This design was run with a modified .lib file in place of the original IHP SG13G2 PDK's. Gate delays, capacitances and power were changed (see the excerpt below), so these are not the results of the original IHP SG13G2. The PDK's .lef, .gds and wire RC files are unchanged.

--- src/rtl/atm_balance_arbiter.sv ---
// -----------------------------------------------------------------------------
// atm_balance_arbiter
//
// Two ATM controllers share one 64-bit account balance. A round-robin arbiter
// grants one requester at a time. The granted transaction (deposit or
// withdraw) is captured, executed in one cycle and reported with a one-cycle
// done pulse. The grant is held until the winner drops its request.
//
// Optional feature macro: ATM_TXN_COUNT_EN
//   defined   -> txn_count counts transactions committed with ok=1 (wraps)
//   undefined -> txn_count is tied to zero and no counter register exists
//
// Parameters
//   BALANCE_INIT          balance loaded on reset
//
// Ports
//   clk                   clock, rising edge
//   rst                   asynchronous reset, active low
//   req[1:0]              request per controller, held until done is seen
//   op[1:0]               operation per controller: 0 deposit, 1 withdraw
//   monto_0, monto_1      unsigned 32-bit amounts for controller 0 / 1
//   gnt[1:0]              one-hot grant, zero when idle
//   done                  one-cycle pulse, result flags valid
//   ok                    balance updated (held until next capture)
//   fondos_insuficientes  withdraw rejected, amount above balance
//   desborde              deposit rejected, 64-bit overflow
//   balance[63:0]         registered balance
//   txn_count[15:0]       committed-transaction count
// -----------------------------------------------------------------------------
module atm_balance_arbiter #(
   parameter logic [63:0] BALANCE_INIT = 64'd4500
) (
   input  logic        clk,
   input  logic        rst,
   input  logic [1:0]  req,
   input  logic [1:0]  op,
   input  logic [31:0] monto_0,
   input  logic [31:0] monto_1,
   output logic [1:0]  gnt,
   output logic        done,
   output logic        ok,
   output logic        fondos_insuficientes,
   output logic        desborde,
   output logic [63:0] balance,
   output logic [15:0] txn_count
);

   typedef enum logic [1:0] {
      S_IDLE,
      S_EXEC,
      S_RESP,
      S_RELEASE
   } state_t;

   state_t      state_q, state_d;
   logic [1:0]  gnt_q, gnt_d;
   logic        win_q, win_d;       // index of the requester being served
   logic        last_q, last_d;     // index of the last requester served
   logic        op_q, op_d;
   logic [31:0] monto_q, monto_d;
   logic        done_q, done_d;
   logic        ok_q, ok_d;
   logic        fi_q, fi_d;
   logic        ds_q, ds_d;
   logic [63:0] balance_q, balance_d;

   logic [63:0] amount;
   logic [64:0] sum;
   logic        pick;

   always_comb begin
      state_d   = state_q;
      gnt_d     = gnt_q;
      win_d     = win_q;
      last_d    = last_q;
      op_d      = op_q;
      monto_d   = monto_q;
      done_d    = 1'b0;
      ok_d      = ok_q;
      fi_d      = fi_q;
      ds_d      = ds_q;
      balance_d = balance_q;

      amount = {32'd0, monto_q};
      sum    = {1'b0, balance_q} + {1'b0, amount};
      // On a tie the requester opposite to the last one served wins;
      // otherwise the single active requester wins.
      pick   = (req == 2'b11) ? ~last_q : req[1];

      case (state_q)
         S_IDLE: begin
            if (req != 2'b00) begin
               win_d   = pick;
               gnt_d   = pick ? 2'b10 : 2'b01;
               op_d    = op[pick];
               monto_d = pick ? monto_1 : monto_0;
               ok_d    = 1'b0;
               fi_d    = 1'b0;
               ds_d    = 1'b0;
               state_d = S_EXEC;
            end
         end

         S_EXEC: begin
            done_d = 1'b1;
            if (op_q) begin
               if (amount > balance_q) begin
                  fi_d = 1'b1;
               end else begin
                  balance_d = balance_q - amount;
                  ok_d      = 1'b1;
               end
            end else begin
               if (sum[64]) begin
                  ds_d = 1'b1;
               end else begin
                  balance_d = sum[63:0];
                  ok_d      = 1'b1;
               end
            end
            state_d = S_RESP;
         end

         S_RESP: begin
            state_d = S_RELEASE;
         end

         S_RELEASE: begin
            if (!req[win_q]) begin
               gnt_d   = 2'b00;
               last_d  = win_q;
               state_d = S_IDLE;
            end
         end
      endcase
   end

   always_ff @(posedge clk or negedge rst) begin
      if (!rst) begin
         state_q   <= S_IDLE;
         gnt_q     <= '0;
         win_q     <= 1'b0;
         last_q    <= 1'b1;
         op_q      <= 1'b0;
         monto_q   <= '0;
         done_q    <= 1'b0;
         ok_q      <= 1'b0;
         fi_q      <= 1'b0;
         ds_q      <= 1'b0;
         balance_q <= BALANCE_INIT;
      end else begin
         state_q   <= state_d;
         gnt_q     <= gnt_d;
         win_q     <= win_d;
         last_q    <= last_d;
         op_q      <= op_d;
         monto_q   <= monto_d;
         done_q    <= done_d;
         ok_q      <= ok_d;
         fi_q      <= fi_d;
         ds_q      <= ds_d;
         balance_q <= balance_d;
      end
   end

`ifdef ATM_TXN_COUNT_EN
   logic [15:0] cnt_q, cnt_d;

   // Counts on the edge that raises done, so the count is current with done.
   always_comb begin
      cnt_d = cnt_q;
      if (done_d && ok_d) begin
         cnt_d = cnt_q + 16'd1;
      end
   end

   always_ff @(posedge clk or negedge rst) begin
      if (!rst) begin
         cnt_q <= '0;
      end else begin
         cnt_q <= cnt_d;
      end
   end

   assign txn_count = cnt_q;
`else
   assign txn_count = '0;
`endif

   assign gnt                  = gnt_q;
   assign done                 = done_q;
   assign ok                   = ok_q;
   assign fondos_insuficientes = fi_q;
   assign desborde             = ds_q;
   assign balance              = balance_q;

endmodule

--- config.mk ---
export PLATFORM = ihp-sg13g2
export DESIGN_NAME = atm_balance_arbiter
export DESIGN_NICKNAME = d
export VERILOG_FILES = /design/src/rtl/atm_balance_arbiter.sv
export SDC_FILE = /design/constraint.sdc
export NUM_CORES = 1
export LEC_CHECK = 0
export ABC_AREA = 1
export BUFFER_PORTS_ARGS = -buffer_cell sg13g2_buf_2
export CORE_MARGIN = 20
export CORE_UTILIZATION = 52
export CTS_CLUSTER_SIZE = 5
export DETAILED_ROUTE_END_ITERATION = 8
export LIB_FILES = /design/modified/sg13g2_stdcell_typ_1p20V_25C.lib
export PLACE_DENSITY = 0.77
export SYNTH_ARGS = -nofsm -noshare
export SYNTH_HDL_FRONTEND = slang
export SYNTH_SLANG_ARGS = --single-unit
--- constraint.sdc ---
create_clock -name clk -period 3.1 [get_ports clk]
set_input_delay 0.465 -clock clk [delete_from_list [all_inputs] [get_ports clk]]
set_output_delay 0.465 -clock clk [all_outputs]
set_load 0.005 [all_outputs]
--- ihp-sg13g2_excerpts/config.mk ---
# Some lines of ihp-sg13g2/config.mk
# A value set with ?= is a default, which the design's own settings replace.
export DONT_USE_CELLS += \
sg13g2_lgcp_1 \
sg13g2_sighold \
sg13g2_slgcp_1 \
sg13g2_dfrbp_2
export CORE_MARGIN ?= 17.5
export PLACE_DENSITY ?= 0.65
export MIN_ROUTING_LAYER    ?= Metal2
export MAX_ROUTING_LAYER    ?= Metal5
--- ihp-sg13g2_excerpts/tech.lef ---
# Some lines of ihp-sg13g2/lef/sg13g2_tech.lef
LAYER Metal1
  TYPE ROUTING ;
  DIRECTION HORIZONTAL ;
  PITCH 0.42 ;
  WIDTH 0.16 ;
END Metal1
LAYER Metal2
  TYPE ROUTING ;
  DIRECTION VERTICAL ;
  PITCH 0.48 ;
  WIDTH 0.20 ;
END Metal2
LAYER Metal3
  TYPE ROUTING ;
  DIRECTION HORIZONTAL ;
  PITCH 0.42 ;
  WIDTH 0.20 ;
END Metal3
LAYER Metal4
  TYPE ROUTING ;
  DIRECTION VERTICAL ;
  PITCH 0.48 ;
  WIDTH 0.20 ;
END Metal4
LAYER Metal5
  TYPE ROUTING ;
  DIRECTION HORIZONTAL ;
  PITCH 0.42 ;
  WIDTH 0.20 ;
END Metal5
# Some lines of ihp-sg13g2/lef/sg13g2_stdcell.lef
SITE CoreSite
  CLASS CORE ;
  SIZE 0.48 BY 3.78 ;
END CoreSite
--- ihp-sg13g2_excerpts/setRC.tcl ---
# Some lines of ihp-sg13g2/setRC.tcl
# Resistance in kohm and capacitance in pF, per um of wire. Final timing uses extracted values instead.
set_layer_rc -layer Metal2 -resistance 2.53519E-03 -capacitance 1.69121E-04
set_layer_rc -layer Metal3 -resistance 1.54329E-03 -capacitance 1.82832E-04
set_layer_rc -layer Metal4 -resistance 6.31424E-04 -capacitance 1.66454E-04
set_layer_rc -layer Metal5 -resistance 6.84051E-04 -capacitance 8.57431E-05
set_wire_rc -signal -resistance 2.07259E-03 -capacitance 1.73072E-04
set_wire_rc -clock -resistance 2.48603E-03 -capacitance 1.44812E-04
--- ihp-sg13g2_excerpts/modified/cells.lib ---
/* Modified .lib (not the original IHP SG13G2 values) */
/* An excerpt, not the whole library; the values are the modified ones that the flow read. Cells:
   for some kinds of gate, the type with the most total area after synthesis. It also covers part of
   the worst setup path after layout. Delay tables are given for some arcs of that path, cut to the
   rows and columns near its slews and loads. Where several tables fit an arc's edges, the slowest
   sets its delay; tables that set no delay on this path are left out. The other tables are samples,
   cut to their first index points. Other cells, attributes and tables are omitted. */
/* /design/modified/sg13g2_stdcell_typ_1p20V_25C.lib (modified) */
library (sg13g2_stdcell_typ_1p20V_25C) {
  delay_model : table_lookup;
  capacitive_load_unit (1,pf);
  leakage_power_unit : "1pW";
  time_unit : "1ns";
  voltage_unit : "1V";
  nom_voltage : 1.2;
  power_lut_template (POWER_7x7ds1) {
    variable_1 : input_transition_time;
    variable_2 : total_output_net_capacitance;
  }
  lu_table_template (TIMING_DELAY_7x7ds1) {
    variable_1 : input_net_transition;
    variable_2 : total_output_net_capacitance;
  }
  power_lut_template (passive_POWER_7x1ds1) {
    variable_1 : input_transition_time;
  }
  cell (sg13g2_a21oi_1) {
    area : 9.072;
    cell_leakage_power : 248.415;
    pin (Y) {
      direction : "output";
      function : "!((A1*A2)+B1)";
      timing () {
        related_pin : "A1";
        timing_sense : negative_unate;
        timing_type : combinational;
        cell_rise (TIMING_DELAY_7x7ds1) {
          index_1 ("0.0186, 0.0966, 0.174");
          index_2 ("0.001, 0.0234, 0.039");
          values ( \
            "0.0628597, 0.239462, 0.360106", \
            "0.0973481, 0.282957, 0.404169", \
            "0.116227, 0.319526, 0.44228" \
          );
        }
      }
    }
    pin (A1) {
      direction : "input";
      capacitance : 0.00271253;
      rise_capacitance : 0.00268733;
      fall_capacitance : 0.00273773;
    }
    pin (A2) {
      direction : "input";
      capacitance : 0.00274454;
      rise_capacitance : 0.00278624;
      fall_capacitance : 0.00270284;
    }
    pin (B1) {
      direction : "input";
      capacitance : 0.00259046;
      rise_capacitance : 0.00265392;
      fall_capacitance : 0.00252701;
    }
  }
  cell (sg13g2_and2_1) {
    area : 9.072;
    cell_leakage_power : 331.64;
    pin (X) {
      direction : "output";
      function : "(A*B)";
      timing () {
        related_pin : "A";
        timing_sense : positive_unate;
        timing_type : combinational;
        cell_rise (TIMING_DELAY_7x7ds1) {
          index_1 ("0.0186, 0.0966, 0.174");
          index_2 ("0.001, 0.0234, 0.039");
          values ( \
            "0.0967943, 0.19722, 0.261026", \
            "0.143791, 0.245638, 0.309333", \
            "0.174632, 0.277685, 0.34171" \
          );
        }
      }
    }
    pin (A) {
      direction : "input";
      capacitance : 0.00226288;
      rise_capacitance : 0.00226449;
      fall_capacitance : 0.00226126;
    }
    pin (B) {
      direction : "input";
      capacitance : 0.00225715;
      rise_capacitance : 0.00230465;
      fall_capacitance : 0.00220964;
    }
  }
  cell (sg13g2_buf_1) {
    area : 7.2576;
    cell_leakage_power : 153.341;
    pin (X) {
      direction : "output";
      function : "A";
    }
    pin (A) {
      direction : "input";
      capacitance : 0.00190125;
      rise_capacitance : 0.00192589;
      fall_capacitance : 0.0018766;
    }
  }
  cell (sg13g2_buf_8) {
    area : 23.5872;
    pin (X) {
      direction : "output";
      function : "A";
      timing () {
        related_pin : "A";
        timing_sense : positive_unate;
        timing_type : combinational;
        cell_rise (TIMING_DELAY_7x7ds1) {
          index_1 ("0.0186, 0.0966");
          index_2 ("0.001, 0.1872, 0.312");
          values ( \
            "0.0575465, 0.132572, 0.177755", \
            "0.0964889, 0.172726, 0.217755" \
          );
        }
      }
    }
    pin (A) {
      direction : "input";
      capacitance : 0.00719526;
      rise_capacitance : 0.00731543;
      fall_capacitance : 0.00707508;
    }
  }
  cell (sg13g2_dfrbpq_1) {
    area : 48.9888;
    cell_leakage_power : 1010.82;
    pin (Q) {
      direction : "output";
      function : "IQ";
    }
    pin (CLK) {
      direction : "input";
      capacitance : 0.00310204;
      rise_capacitance : 0.00332567;
      fall_capacitance : 0.00284114;
      internal_power () {
        rise_power (passive_POWER_7x1ds1) {
          index_1 ("0.0186, 0.0966, 0.174");
          values ( \
            "0.0119305, 0.0115133, 0.0115419" \
          );
        }
      }
    }
    pin (D) {
      direction : "input";
      capacitance : 0.00158997;
      rise_capacitance : 0.00157867;
      fall_capacitance : 0.00160129;
    }
    pin (RESET_B) {
      direction : "input";
      capacitance : 0.00569706;
      rise_capacitance : 0.00570818;
      fall_capacitance : 0.00568779;
    }
    ff (IQ,IQN) {
      clear : "RESET_B'";
      clocked_on : "CLK";
      next_state : "D";
    }
  }
  cell (sg13g2_dfrbpq_2) {
    area : 50.8032;
    pin (Q) {
      direction : "output";
      function : "IQ";
      timing () {
        related_pin : "CLK";
        timing_sense : non_unate;
        timing_type : rising_edge;
        cell_rise (TIMING_DELAY_7x7ds1) {
          index_1 ("0.0186, 0.0966");
          index_2 ("0.001, 0.0468, 0.078");
          values ( \
            "0.169154, 0.241637, 0.285632", \
            "0.207078, 0.279553, 0.323514" \
          );
        }
      }
    }
    pin (CLK) {
      direction : "input";
      capacitance : 0.00311255;
      rise_capacitance : 0.00333656;
      fall_capacitance : 0.0028512;
    }
    pin (D) {
      direction : "input";
      capacitance : 0.00159407;
      rise_capacitance : 0.00158293;
      fall_capacitance : 0.00160523;
    }
    pin (RESET_B) {
      direction : "input";
      capacitance : 0.00574641;
      rise_capacitance : 0.00575801;
      fall_capacitance : 0.00573674;
    }
    ff (IQ,IQN) {
      clear : "RESET_B'";
      clocked_on : "CLK";
      next_state : "D";
    }
  }
  cell (sg13g2_inv_1) {
    area : 5.4432;
    cell_leakage_power : 134.197;
    pin (Y) {
      direction : "output";
      function : "!(A)";
    }
    pin (A) {
      direction : "input";
      capacitance : 0.00260938;
      rise_capacitance : 0.00265647;
      fall_capacitance : 0.0025623;
    }
  }
  cell (sg13g2_inv_16) {
    area : 34.4736;
    pin (Y) {
      direction : "output";
      function : "!(A)";
      timing () {
        related_pin : "A";
        timing_sense : negative_unate;
        timing_type : combinational;
        cell_fall (TIMING_DELAY_7x7ds1) {
          index_1 ("0.0186, 0.0966");
          index_2 ("0.001, 0.3744, 0.624");
          values ( \
            "0.022695, 0.0910049, 0.132763", \
            "0.0415626, 0.145406, 0.19097" \
          );
        }
      }
    }
    pin (A) {
      direction : "input";
      capacitance : 0.0396219;
      rise_capacitance : 0.0403262;
      fall_capacitance : 0.0389176;
    }
  }
  cell (sg13g2_mux2_1) {
    area : 18.144;
    cell_leakage_power : 339.948;
    pin (X) {
      direction : "output";
      function : "(!S*A0)+(S*A1)";
      timing () {
        related_pin : "A0";
        timing_sense : positive_unate;
        timing_type : combinational;
        cell_rise (TIMING_DELAY_7x7ds1) {
          index_1 ("0.0186, 0.0966, 0.174");
          index_2 ("0.001, 0.0234, 0.039");
          values ( \
            "0.0707639, 0.134018, 0.173778", \
            "0.102573, 0.166126, 0.205972", \
            "0.12422, 0.188572, 0.228546" \
          );
        }
      }
    }
    pin (A0) {
      direction : "input";
      capacitance : 0.00272494;
      rise_capacitance : 0.00276655;
      fall_capacitance : 0.00268332;
    }
    pin (A1) {
      direction : "input";
      capacitance : 0.00282692;
      rise_capacitance : 0.00286836;
      fall_capacitance : 0.00278547;
    }
    pin (S) {
      direction : "input";
      capacitance : 0.0049493;
      rise_capacitance : 0.00499466;
      fall_capacitance : 0.00490395;
    }
  }
  cell (sg13g2_nand2_1) {
    area : 7.2576;
    cell_leakage_power : 173.866;
    pin (Y) {
      direction : "output";
      function : "!(A*B)";
      internal_power () {
        related_pin : "B";
        rise_power (POWER_7x7ds1) {
          index_1 ("0.0186, 0.0966");
          index_2 ("0.001, 0.0234");
          values ( \
            "0.00163043, 0.00175375", \
            "0.00150292, 0.00163996" \
          );
        }
      }
    }
    pin (A) {
      direction : "input";
      capacitance : 0.00308795;
      rise_capacitance : 0.00313257;
      fall_capacitance : 0.00304332;
    }
    pin (B) {
      direction : "input";
      capacitance : 0.00318659;
      rise_capacitance : 0.00331275;
      fall_capacitance : 0.00306041;
    }
  }
  cell (sg13g2_nand2_2) {
    area : 10.8864;
    pin (Y) {
      direction : "output";
      function : "!(A*B)";
      timing () {
        related_pin : "A";
        timing_sense : negative_unate;
        timing_type : combinational;
        cell_rise (TIMING_DELAY_7x7ds1) {
          index_1 ("0.0186, 0.0966, 0.174");
          index_2 ("0.001, 0.0468");
          values ( \
            "0.0231026, 0.0979632", \
            "0.0440382, 0.146168", \
            "0.0541539, 0.184148" \
          );
        }
      }
    }
    pin (A) {
      direction : "input";
      capacitance : 0.00598303;
      rise_capacitance : 0.00608212;
      fall_capacitance : 0.00588396;
    }
    pin (B) {
      direction : "input";
      capacitance : 0.00611305;
      rise_capacitance : 0.00636897;
      fall_capacitance : 0.00585713;
    }
  }
  cell (sg13g2_nor2_1) {
    area : 7.2576;
    cell_leakage_power : 110.288;
    pin (Y) {
      direction : "output";
      function : "!(A+B)";
      internal_power () {
        related_pin : "B";
        rise_power (POWER_7x7ds1) {
          index_1 ("0.0186, 0.0966, 0.174");
          index_2 ("0.001, 0.0234");
          values ( \
            "0.00223291, 0.00265055", \
            "0.00214952, 0.00239736", \
            "0.00230356, 0.00237525" \
          );
        }
      }
    }
    pin (A) {
      direction : "input";
      capacitance : 0.00246295;
      rise_capacitance : 0.00243987;
      fall_capacitance : 0.00248604;
    }
    pin (B) {
      direction : "input";
      capacitance : 0.00236444;
      rise_capacitance : 0.00242414;
      fall_capacitance : 0.00230473;
    }
  }
  cell (sg13g2_nor3_2) {
    area : 16.3296;
    pin (Y) {
      direction : "output";
      function : "!(A+B+C)";
      timing () {
        related_pin : "A";
        timing_sense : negative_unate;
        timing_type : combinational;
        cell_rise (TIMING_DELAY_7x7ds1) {
          index_1 ("0.174, 0.3294");
          index_2 ("0.001, 0.0468");
          values ( \
            "0.125143, 0.368913", \
            "0.146528, 0.413595" \
          );
        }
        cell_fall (TIMING_DELAY_7x7ds1) {
          index_1 ("0.0186, 0.0966");
          index_2 ("0.001, 0.0468, 0.078");
          values ( \
            "0.0299506, 0.0924253, 0.132395", \
            "0.0645394, 0.14623, 0.188648" \
          );
        }
      }
    }
    pin (A) {
      direction : "input";
      capacitance : 0.00466535;
      rise_capacitance : 0.00461207;
      fall_capacitance : 0.00471863;
    }
    pin (B) {
      direction : "input";
      capacitance : 0.00465896;
      rise_capacitance : 0.00465762;
      fall_capacitance : 0.00466029;
    }
    pin (C) {
      direction : "input";
      capacitance : 0.0045132;
      rise_capacitance : 0.00465195;
      fall_capacitance : 0.00437444;
    }
  }
  cell (sg13g2_o21ai_1) {
    area : 9.072;
    cell_leakage_power : 300.137;
    pin (Y) {
      direction : "output";
      function : "!((A1+A2)*B1)";
      timing () {
        related_pin : "A1";
        timing_sense : negative_unate;
        timing_type : combinational;
        cell_rise (TIMING_DELAY_7x7ds1) {
          index_1 ("0.0186, 0.0966, 0.174");
          index_2 ("0.001, 0.0234, 0.039");
          values ( \
            "0.116973, 0.391347, 0.579222", \
            "0.16686, 0.448056, 0.636426", \
            "0.199297, 0.496589, 0.685648" \
          );
        }
      }
    }
    pin (A1) {
      direction : "input";
      capacitance : 0.00323669;
      rise_capacitance : 0.00332561;
      fall_capacitance : 0.00314776;
    }
    pin (A2) {
      direction : "input";
      capacitance : 0.00320698;
      rise_capacitance : 0.00338644;
      fall_capacitance : 0.00302751;
    }
    pin (B1) {
      direction : "input";
      capacitance : 0.00308124;
      rise_capacitance : 0.00316764;
      fall_capacitance : 0.00299485;
    }
  }
  cell (sg13g2_or2_1) {
    area : 9.072;
    cell_leakage_power : 298.727;
    pin (X) {
      direction : "output";
      function : "(A+B)";
      timing () {
        related_pin : "A";
        timing_sense : positive_unate;
        timing_type : combinational;
        cell_rise (TIMING_DELAY_7x7ds1) {
          index_1 ("0.0186, 0.0966, 0.174");
          index_2 ("0.001, 0.0234");
          values ( \
            "0.052421, 0.113777", \
            "0.0869833, 0.148826", \
            "0.109272, 0.171924" \
          );
        }
      }
    }
    pin (A) {
      direction : "input";
      capacitance : 0.00202437;
      rise_capacitance : 0.00201663;
      fall_capacitance : 0.00203212;
    }
    pin (B) {
      direction : "input";
      capacitance : 0.00188364;
      rise_capacitance : 0.00192615;
      fall_capacitance : 0.00184112;
    }
  }
  cell (sg13g2_tielo) {
    area : 7.2576;
    cell_leakage_power : 157.925;
    pin (L_LO) {
      direction : "output";
      function : "0";
    }
  }
  cell (sg13g2_xnor2_1) {
    area : 14.5152;
    cell_leakage_power : 245.406;
    pin (Y) {
      direction : "output";
      function : "!(A^B)";
    }
    pin (A) {
      direction : "input";
      capacitance : 0.0047223;
      rise_capacitance : 0.00475018;
      fall_capacitance : 0.00469442;
    }
    pin (B) {
      direction : "input";
      capacitance : 0.00427418;
      rise_capacitance : 0.00429207;
      fall_capacitance : 0.00425629;
    }
  }
  cell (sg13g2_xor2_1) {
    area : 14.5152;
    pin (X) {
      direction : "output";
      function : "(A^B)";
      timing () {
        related_pin : "A";
        timing_sense : positive_unate;
        timing_type : combinational;
        when : "!B";
        cell_rise (TIMING_DELAY_7x7ds1) {
          index_1 ("0.0186, 0.0966");
          index_2 ("0.001, 0.0234");
          values ( \
            "0.0653702, 0.187132", \
            "0.0989188, 0.220064" \
          );
        }
      }
    }
    pin (A) {
      direction : "input";
      capacitance : 0.00482603;
      rise_capacitance : 0.00488347;
      fall_capacitance : 0.00476858;
    }
    pin (B) {
      direction : "input";
      capacitance : 0.00431391;
      rise_capacitance : 0.00438209;
      fall_capacitance : 0.00424574;
    }
  }
}
(results with the modified .lib)
# Yosys cells after proc, flatten, opt, wreduce, memory -nomap -nowiden
# Index checks and enable logic that the tools add are counted.
[op_classes]
addsub = 2
n_mul = 0
div_mod_pow = 0
n_lt_le_gt_ge = 3
eq_ne = 14
n_shift = 0
n_mux = 27
bitwise = 2
n_reduce_logical = 12
[op_table]
columns = ["operator", "count"]
rows = [
  ["$mux W64", 3],
  ["$add A64 B32 Y65", 1],
  ["$gt A32 B64 Y1", 1],
  ["$sub A64 B32 Y64", 1],
  ["$mux W32", 1],
  ["$ne A2 B2 Y1 const B", 8],
  ["$mux W1", 14],
  ["$reduce_and A4 Y1", 3],
  ["$mux W2", 4],
  ["$pmux W2 S4", 1],
  ["$eq A2 B2 Y1 const B", 3],
  ["$ne A3 B3 Y1 const B", 2],
  ["$pmux W1 S2", 3],
  ["$reduce_and A2 Y1", 3],
  ["$reduce_and A3 Y1", 2],
  ["$reduce_bool A2 Y1", 3],
  ["$lt A1 B2 Y1 const B", 2],
  ["$pmux W2 S2", 1],
  ["$eq A2 B1 Y1 const B", 1],
  ["$logic_not A2 Y1", 1],
  ["$not A1 Y1", 2],
]
[totals]
ff_bits = 107
latch_bits = 0
ramBits = 0
rom_bits = 0
inputBits = 70
out_inout_bits = 86
wordCells = 71
memories = 0

# Longest topological paths before layout
[depth]
depth_word = 5
mapped_depth = 42
mapped_depth_nobuf = 40

# Worst setup path before layout
# Ideal clock, no wire load.
[synth_timing]
path_type = "register -> register"
startpoint = "reg balance_q[1] (netlist: balance[1])"
endpoint = "reg balance_q[22] (netlist: balance[22])"
setup_time_ns = 0.127
arrival_ns = 2.832
t_required_ns = 2.973
setup_slack_ns = 0.141
stages_incl_launch_ff = 42
n_path_buf = 3
synth_period_minus_slack_ns = 2.959
path_cell_list = "dfrbpq_1 -> buf_8 -> nand2_1 -> nand2_1 -> nand2_1 -> nor2b_1 -> nor2b_2 -> nor2b_1 -> nor2b_1 -> nor2b_1 -> nor2b_2 -> nor2b_2 -> nor2b_2 -> nor2b_1 -> nor2b_1 -> nor2_2 -> nor2_2 -> nor2_1 -> (+6 left out) -> nor2b_2 -> nor2_2 -> nor2b_1 -> nor2b_2 -> nor2b_1 -> nor2_2 -> nor2b_2 -> nor2b_2 -> nor2_2 -> nor3_2 -> nand3_1 -> nor3_2 -> nor2_2 -> nand2_2 -> inv_8 -> buf_16 -> buf_16 -> a21oi_2"
[synth_between]
elab_chain_cells = 3
word_cells_on_any_way = 9
classes_between = "add/sub (2); order compare (1); eq/ne (2); mux (3); reduce/logical (1)"
[synth_lines]
columns = ["item", "line_no", "source"]
rows = [
  ["start: declaration", "65", "logic [63:0] balance_q, balance_d;"],
  ["start signal: assignment", "162", "balance_q <= balance_d;"],
  ["$add A64 B32 Y65, or another cell as far along", "85", "sum = {1'b0, balance_q} + {1'b0, amount};"],
  ["$ne A2 B2 Y1 (no source line), or another cell as far along", "n/a", ""],
  ["$reduce_and A3 Y1 (no source line) or $mux W64 (tied branches)", "n/a", ""],
]
# Parallel ways exist; a longest one is shown, timed or not. The select of a mux whose other input is x is not followed.
# A chain may end at the register's enable or synchronous reset.

# Worst setup path after layout
[layout_timing]
startpoint = "reg monto_q[1]"
endpoint = "reg balance_q[40] (netlist: balance[40])"
[layout_between]
elab_chain_cells = 3
word_cells_on_any_way = 9
classes_between = "add/sub (2); order compare (1); eq/ne (2); mux (3); reduce/logical (1)"
[layout_lines]
columns = ["item", "line_no", "source"]
rows = [
  ["start: declaration", "60", "logic [31:0] monto_q, monto_d;"],
  ["start signal: assignment", "157", "monto_q <= monto_d;"],
  ["$add A64 B32 Y65, or another cell as far along", "85", ""],
  ["$ne A2 B2 Y1 (no source line), or another cell as far along", "n/a", ""],
  ["$reduce_and A3 Y1 (no source line) or $mux W64 (tied branches)", "n/a", ""],
]
# Parallel ways exist; a longest one is shown, timed or not. The select of a mux whose other input is x is not followed.

# Cells and area after synthesis, for the excerpt's cell types
[synth_cells_by_type]
columns = ["cell", "count", "area_um2"]
rows = [
  ["dfrbpq_1", 107, 5241.8],
  ["nor2_1", 228, 1654.7],
  ["nand2_1", 177, 1284.6],
  ["inv_1", 202, 1099.5],
  ["a21oi_1", 113, 1025.1],
  ["xnor2_1", 52, 754.8],
  ["o21ai_1", 58, 526.2],
  ["buf_1", 62, 450.0],
  ["buf_8", 11, 259.5],
  ["mux2_1", 9, 163.3],
  ["nor3_2", 8, 130.6],
  ["xor2_1", 6, 87.1],
  ["nand2_2", 3, 32.7],
  ["and2_1", 2, 18.1],
  ["or2_1", 2, 18.1],
  ["tielo", 1, 7.3],
  ["other types (19)", 343, 3690.6],
  ["all cells", 1384, 16444.0],
]

# Slew, load and delay along the final worst setup path
# With extracted wires. A load is pins plus wire; the timer also models wire resistance, so a delay can differ from the table's value at that load.
[layout_launch]
path_type = "register -> register"
launch_clk_at_ns = 0.2914
[layout_path_arcs]
columns = ["cell", "pins", "edge_in_out", "input_wire_delay_ns", "input_slew_ns", "fanout", "output_load_pF", "arc_delay_ns", "out_arrival_ns"]
rows = [
  ["dfrbpq_2", "CLK -> Q", "rise -> rise", 0.0000, 0.0334, 3, 0.0268, 0.2170, 0.5084],
  ["buf_8", "A -> X", "rise -> rise", 0.0004, 0.0664, 2, 0.0126, 0.0861, 0.5949],
  ["xor2_1", "A -> X", "rise -> rise", 0.0002, 0.0228, 2, 0.0083, 0.1069, 0.7020],
  ["buf_1", "A -> X", "rise -> rise", 0.0001, 0.0848, 1, 0.0063, 0.0965, 0.7986],
  ["nor2_2", "B -> Y", "rise -> fall", 0.0001, 0.0380, 1, 0.0066, 0.0372, 0.8359],
  ["nor2b_2", "A -> Y", "fall -> rise", 0.0001, 0.0381, 2, 0.0104, 0.0736, 0.9096],
  ["nor2b_2", "A -> Y", "rise -> fall", 0.0002, 0.0700, 1, 0.0067, 0.0478, 0.9576],
  ["nor2b_2", "A -> Y", "fall -> rise", 0.0001, 0.0320, 2, 0.0110, 0.0736, 1.0312],
  ["nor2_2", "B -> Y", "rise -> fall", 0.0001, 0.0715, 1, 0.0077, 0.0514, 1.0827],
  ["nor2b_2", "A -> Y", "fall -> rise", 0.0001, 0.0427, 2, 0.0124, 0.0821, 1.1649],
  ["nor3_2", "A -> Y", "rise -> fall", 0.0002, 0.0794, 1, 0.0074, 0.0677, 1.2328],
  ["nor2b_2", "A -> Y", "fall -> rise", 0.0001, 0.0483, 2, 0.0106, 0.0778, 1.3108],
  ["(+16 left out)", "n/a", "n/a", "n/a", "n/a", "n/a", "n/a", "n/a", "n/a"],
  ["nor3_2", "B -> Y", "rise -> fall", 0.0003, 0.0924, 1, 0.0087, 0.0726, 2.3853],
  ["nor3_2", "C -> Y", "fall -> rise", 0.0002, 0.0518, 4, 0.0204, 0.1652, 2.5508],
  ["nand4_1", "A -> Y", "rise -> fall", 0.0004, 0.1834, 2, 0.0137, 0.2469, 2.7981],
  ["nor3_2", "A -> Y", "fall -> rise", 0.0002, 0.2251, 2, 0.0123, 0.1941, 2.9924],
  ["nand3_1", "C -> Y", "rise -> fall", 0.0002, 0.1382, 2, 0.0088, 0.1615, 3.1541],
  ["nand2_2", "A -> Y", "fall -> rise", 0.0000, 0.1286, 2, 0.0176, 0.0892, 3.2433],
  ["buf_8", "A -> X", "rise -> rise", 0.0002, 0.0710, 1, 0.0425, 0.1004, 3.3439],
  ["inv_16", "A -> Y", "rise -> fall", 0.0005, 0.0364, 8, 0.1265, 0.0517, 3.3960],
  ["buf_16", "A -> X", "fall -> fall", 0.0018, 0.0406, 5, 0.0726, 0.0883, 3.4862],
  ["buf_16", "A -> X", "fall -> fall", 0.0018, 0.0302, 6, 0.0343, 0.0768, 3.5647],
  ["nand2_2", "A -> Y", "fall -> rise", 0.0001, 0.0232, 1, 0.0029, 0.0275, 3.5923],
  ["nor2b_2", "B_N -> Y", "rise -> rise", 0.0000, 0.0423, 1, 0.0046, 0.1149, 3.7073],
]
[layout_path_end]
arrival_ns = 3.7073
t_required_ns = 3.2695
setup_slack_ns = -0.4378

(results with the modified .lib)
==> results.yml <==
sta:
  fin_crit_ns: 3.54
  tightest_slew_ns: 0.697
  finalSetupViolCount: 66
  rsz0062_at_grt: "true"
  worst_slack_ns: -0.438
  finalClockSkew_ns: 0.00695
  drv_fanout: 1
  slew_headroom_pct: 72.2
  finalMaxSlewViolations: 0
  max_freq_mhz: 283
  finalCritPeriodShare_pct: 114
  hold_viol: 0
logic_synthesis:
  synthMuxAreaShare_pct: 1.11
  syn_area_mm2: 0.0164
  ys.flop_type: "dfrbpq_1"
  ys.warnings.count: 1
  avgSynthCellArea_um2: 11.9
  syn-instance-count: 1384
  ys_seq_elements: 107
  yosys.area_share.simple_pct: 34.6
  synth-xor-area-share_pct: 5.12
  synth_compound_area_share_pct: 14.5
  ys_seq_area_share_pct: 31.9
  synth_comb_area_leader: "simple AND/OR/NAND/NOR gates"
  synth_cell_types: 35
critical_path:
  cp.depth: 39
  crit_path_end_kind: "flip-flop"
  worstPathMaxFanout: 8
  crit_arrival_ns: 3.71
  cp_num_buf_inv: 6
  critPathLaunchType: "flip-flop"
  ff2ff_setup_slack_ns: -0.44
  critPathMaxStageDelay_ns: 0.25
  cp_slowest_cell: "nand4_1"
  crit_path_frequent_cell: "nor2b_2"
  critPathTopFamily: "simple AND/OR/NAND/NOR gates"
  required_ns: 3.27
  r2r_cells: 39
  critical_path_class: "flip-flop to flip-flop"
floorplanning:
  tap_cells: 0
  die_h_um: 218
  io_pins: 156
  dieArea_mm2: 0.0475
  start_util_pct: 53.3
  core_mm2: 0.0309
  rows: 46
  die_x_um: 218
placed_design:
  port_buffers: 139
  postPlaceCellArea_mm2: 0.0183
  dp_slack_ns: -0.214
  gp_congestion: 0.538
  hpwl_mm: 30.4
global_route:
  busiest_layer: "Metal2"
  grt_use_total_pct: 12.8
  grtUsagemetal2_pct: 33.3
  grt_max_degree: 17
  use_metal4_pct: 1.81
  gr-total-overflow: 0
  grt_pass1_vias: 10700
  grt_pass1_wl_mm: 71.2
  metal3_usage_pct: 17.9
  antenna_found_initial: 0
cells_and_area:
  final_cell_area_mm2: 0.0227
  nFillCells: 1391
  drive_gt1_share_pct: 23.6
  insertedDiodeCount: 0
  final_common_cell: "buf_1"
  final_cell_mix: "buf_1 (384), inv_1 (197), nor2_1 (163)"
  nets: 1980
  syn_to_final_growth_pct: 38.1
power_and_ir_drop:
  clkPwrFrac_pct: 10.2
  sequentialPowerShare_pct: 29.5
  combPwrFrac_pct: 60.3
  p_per_area_mw_per_mm2: 520
  vdd.ir_drop.worst_uv: 11200
  p_leak_nw: 1540
  p_sw_mw: 4.65
  internal_power_mw: 7.16
  switching_share_pct: 39.4
min_path:
  hold_class: "flip-flop to flip-flop"
  whs_path_depth: 1
run:
  drv_cap: 0
cts:
  clock_path_buffers: 2
  cts.sinks: 107
  cts_root_buf: "buf_8"
  cts_max_level: 4
  cts_tree: "built"
  cts-buffers-inserted: 17
  cts_hold_repair.buffers: 0
  clk_latency_ns: 0.30
  clkSlewWorstSetupHoldPaths_ns: 0.03
drt:
  via_per_inst: 6.02
  drt_iter0_markers: 824
  vias: 11500
  drtPass1Iterations: 5
  drt-total-wl_mm: 48.9
  drc: 0
  wl_per_cell_um: 25.5
  postRouteAntennaNets: 0
run_status:
  run_status: "finished, violations left"
  violations: "max-fanout violations, negative setup slack"
[synth_stat cells, types with 8 or more instances]
cell type	n	area, µm²
a21oi_1	113	1030
a21oi_2	21	305
buf_8	11	259
nand2_1	177	1280
nand3_1	33	299
dfrbpq_1	107	5240
o21ai_1	58	526
inv_1	202	1100
buf_1	62	450
nor3_2	8	131
nand4_1	12	131
nor3_1	40	363
nor4_1	21	229
nor2b_2	26	330
nor2_1	228	1650
a22oi_1	45	488
nor2b_1	77	699
nand2b_1	23	209
xnor2_1	52	755
mux2_1	9	163
nor2_2	18	196
[metal layers]
layer / up-vias / wire length (µm)
Metal5: - / 77
Metal4: 17 / 6040
Metal3: 802 / 18600
Metal2: 5185 / 24200
Metal1: 5519 / -
[area by class of cell]
cell class              instances  area, µm²  area share [%]
multi-input cells             986       9730            42.8
repair buffers                579       5640            24.8
flip-flops and latches        107       5260            23.1
inverters                     203       1150            5.05
clock buffers                  22        822            3.62
tie cells                      16        116           0.511
[registers in the layout, summed over array words and instances, names as in the netlist]
| signal | flops |
|---|---|
| balance | 64 |
| monto_q | 32 |
| gnt | 2 |
| state_q | 2 |
| desborde | 1 |
| done | 1 |
| fondos_insuficientes | 1 |
| last_q | 1 |
| ok | 1 |
| op_q | 1 |
| win_q | 1 |
[through the flow]
stage	instances	hold WS, ns	util (%)	setup TNS, ns	power [mW]
6_report	1913	0.321	73.6	-25.16	11.8
5_1_grt	1913	0.336	73.6	-38.53	12.6
4_1_cts	1892	0.311	70.1	-0.963	10.7
3_5_place_dp	1643	0.299	59.1	-8.87	8.24
3_3_place_gp	1643	0.291	59.1	-1.65	8.13
2_1_floorplan	1399	0.271	-	0	6.85
[cells by family after synthesis]
kind of cell,after synthesis
and+or+nand+nor,678
buffers and inverters,290
AOI/OAI and AO/OA,240
DFF,107
xor gates and xnor gates,58
muxes,10
other,1
[power groups by stage]
stage / Sequential (mW) / Combinational [mW] / Clock (mW)
floorplan: 3.23 / 3.63 / 0
global placement: 3.44 / 4.69 / 0
detailed placement: 3.46 / 4.79 / 0
CTS: 3.46 / 6.00 / 1.20
global route: 3.56 / 7.78 / 1.26
finish: 3.49 / 7.13 / 1.20
[what timing repair did]
action / in CTS / in global routing
pin swaps: 40 / 55
gates resized for setup: 146 / 123
endpoints found under the setup margin: 65 / 67
setup buffers: 237 / 69
[worst paths after layout]
kind | startpoint | to
max reg2reg | monto_q[1]$_DFFE_PN0P_ | balance[40]$_DFFE_PN0P_
min in group asynchronous | rst | balance[10]$_DFFE_PN0P_
min | state_q[1]$_DFFE_PN0P_ | done$_DFF_PN0_
min reg2reg | state_q[1]$_DFFE_PN0P_ | done$_DFF_PN0_
max in group asynchronous | rst | balance[29]$_DFFE_PN0P_
max | monto_q[1]$_DFFE_PN0P_ | balance[40]$_DFFE_PN0P_
Note: power is estimated with default switching activity, not from simulation.
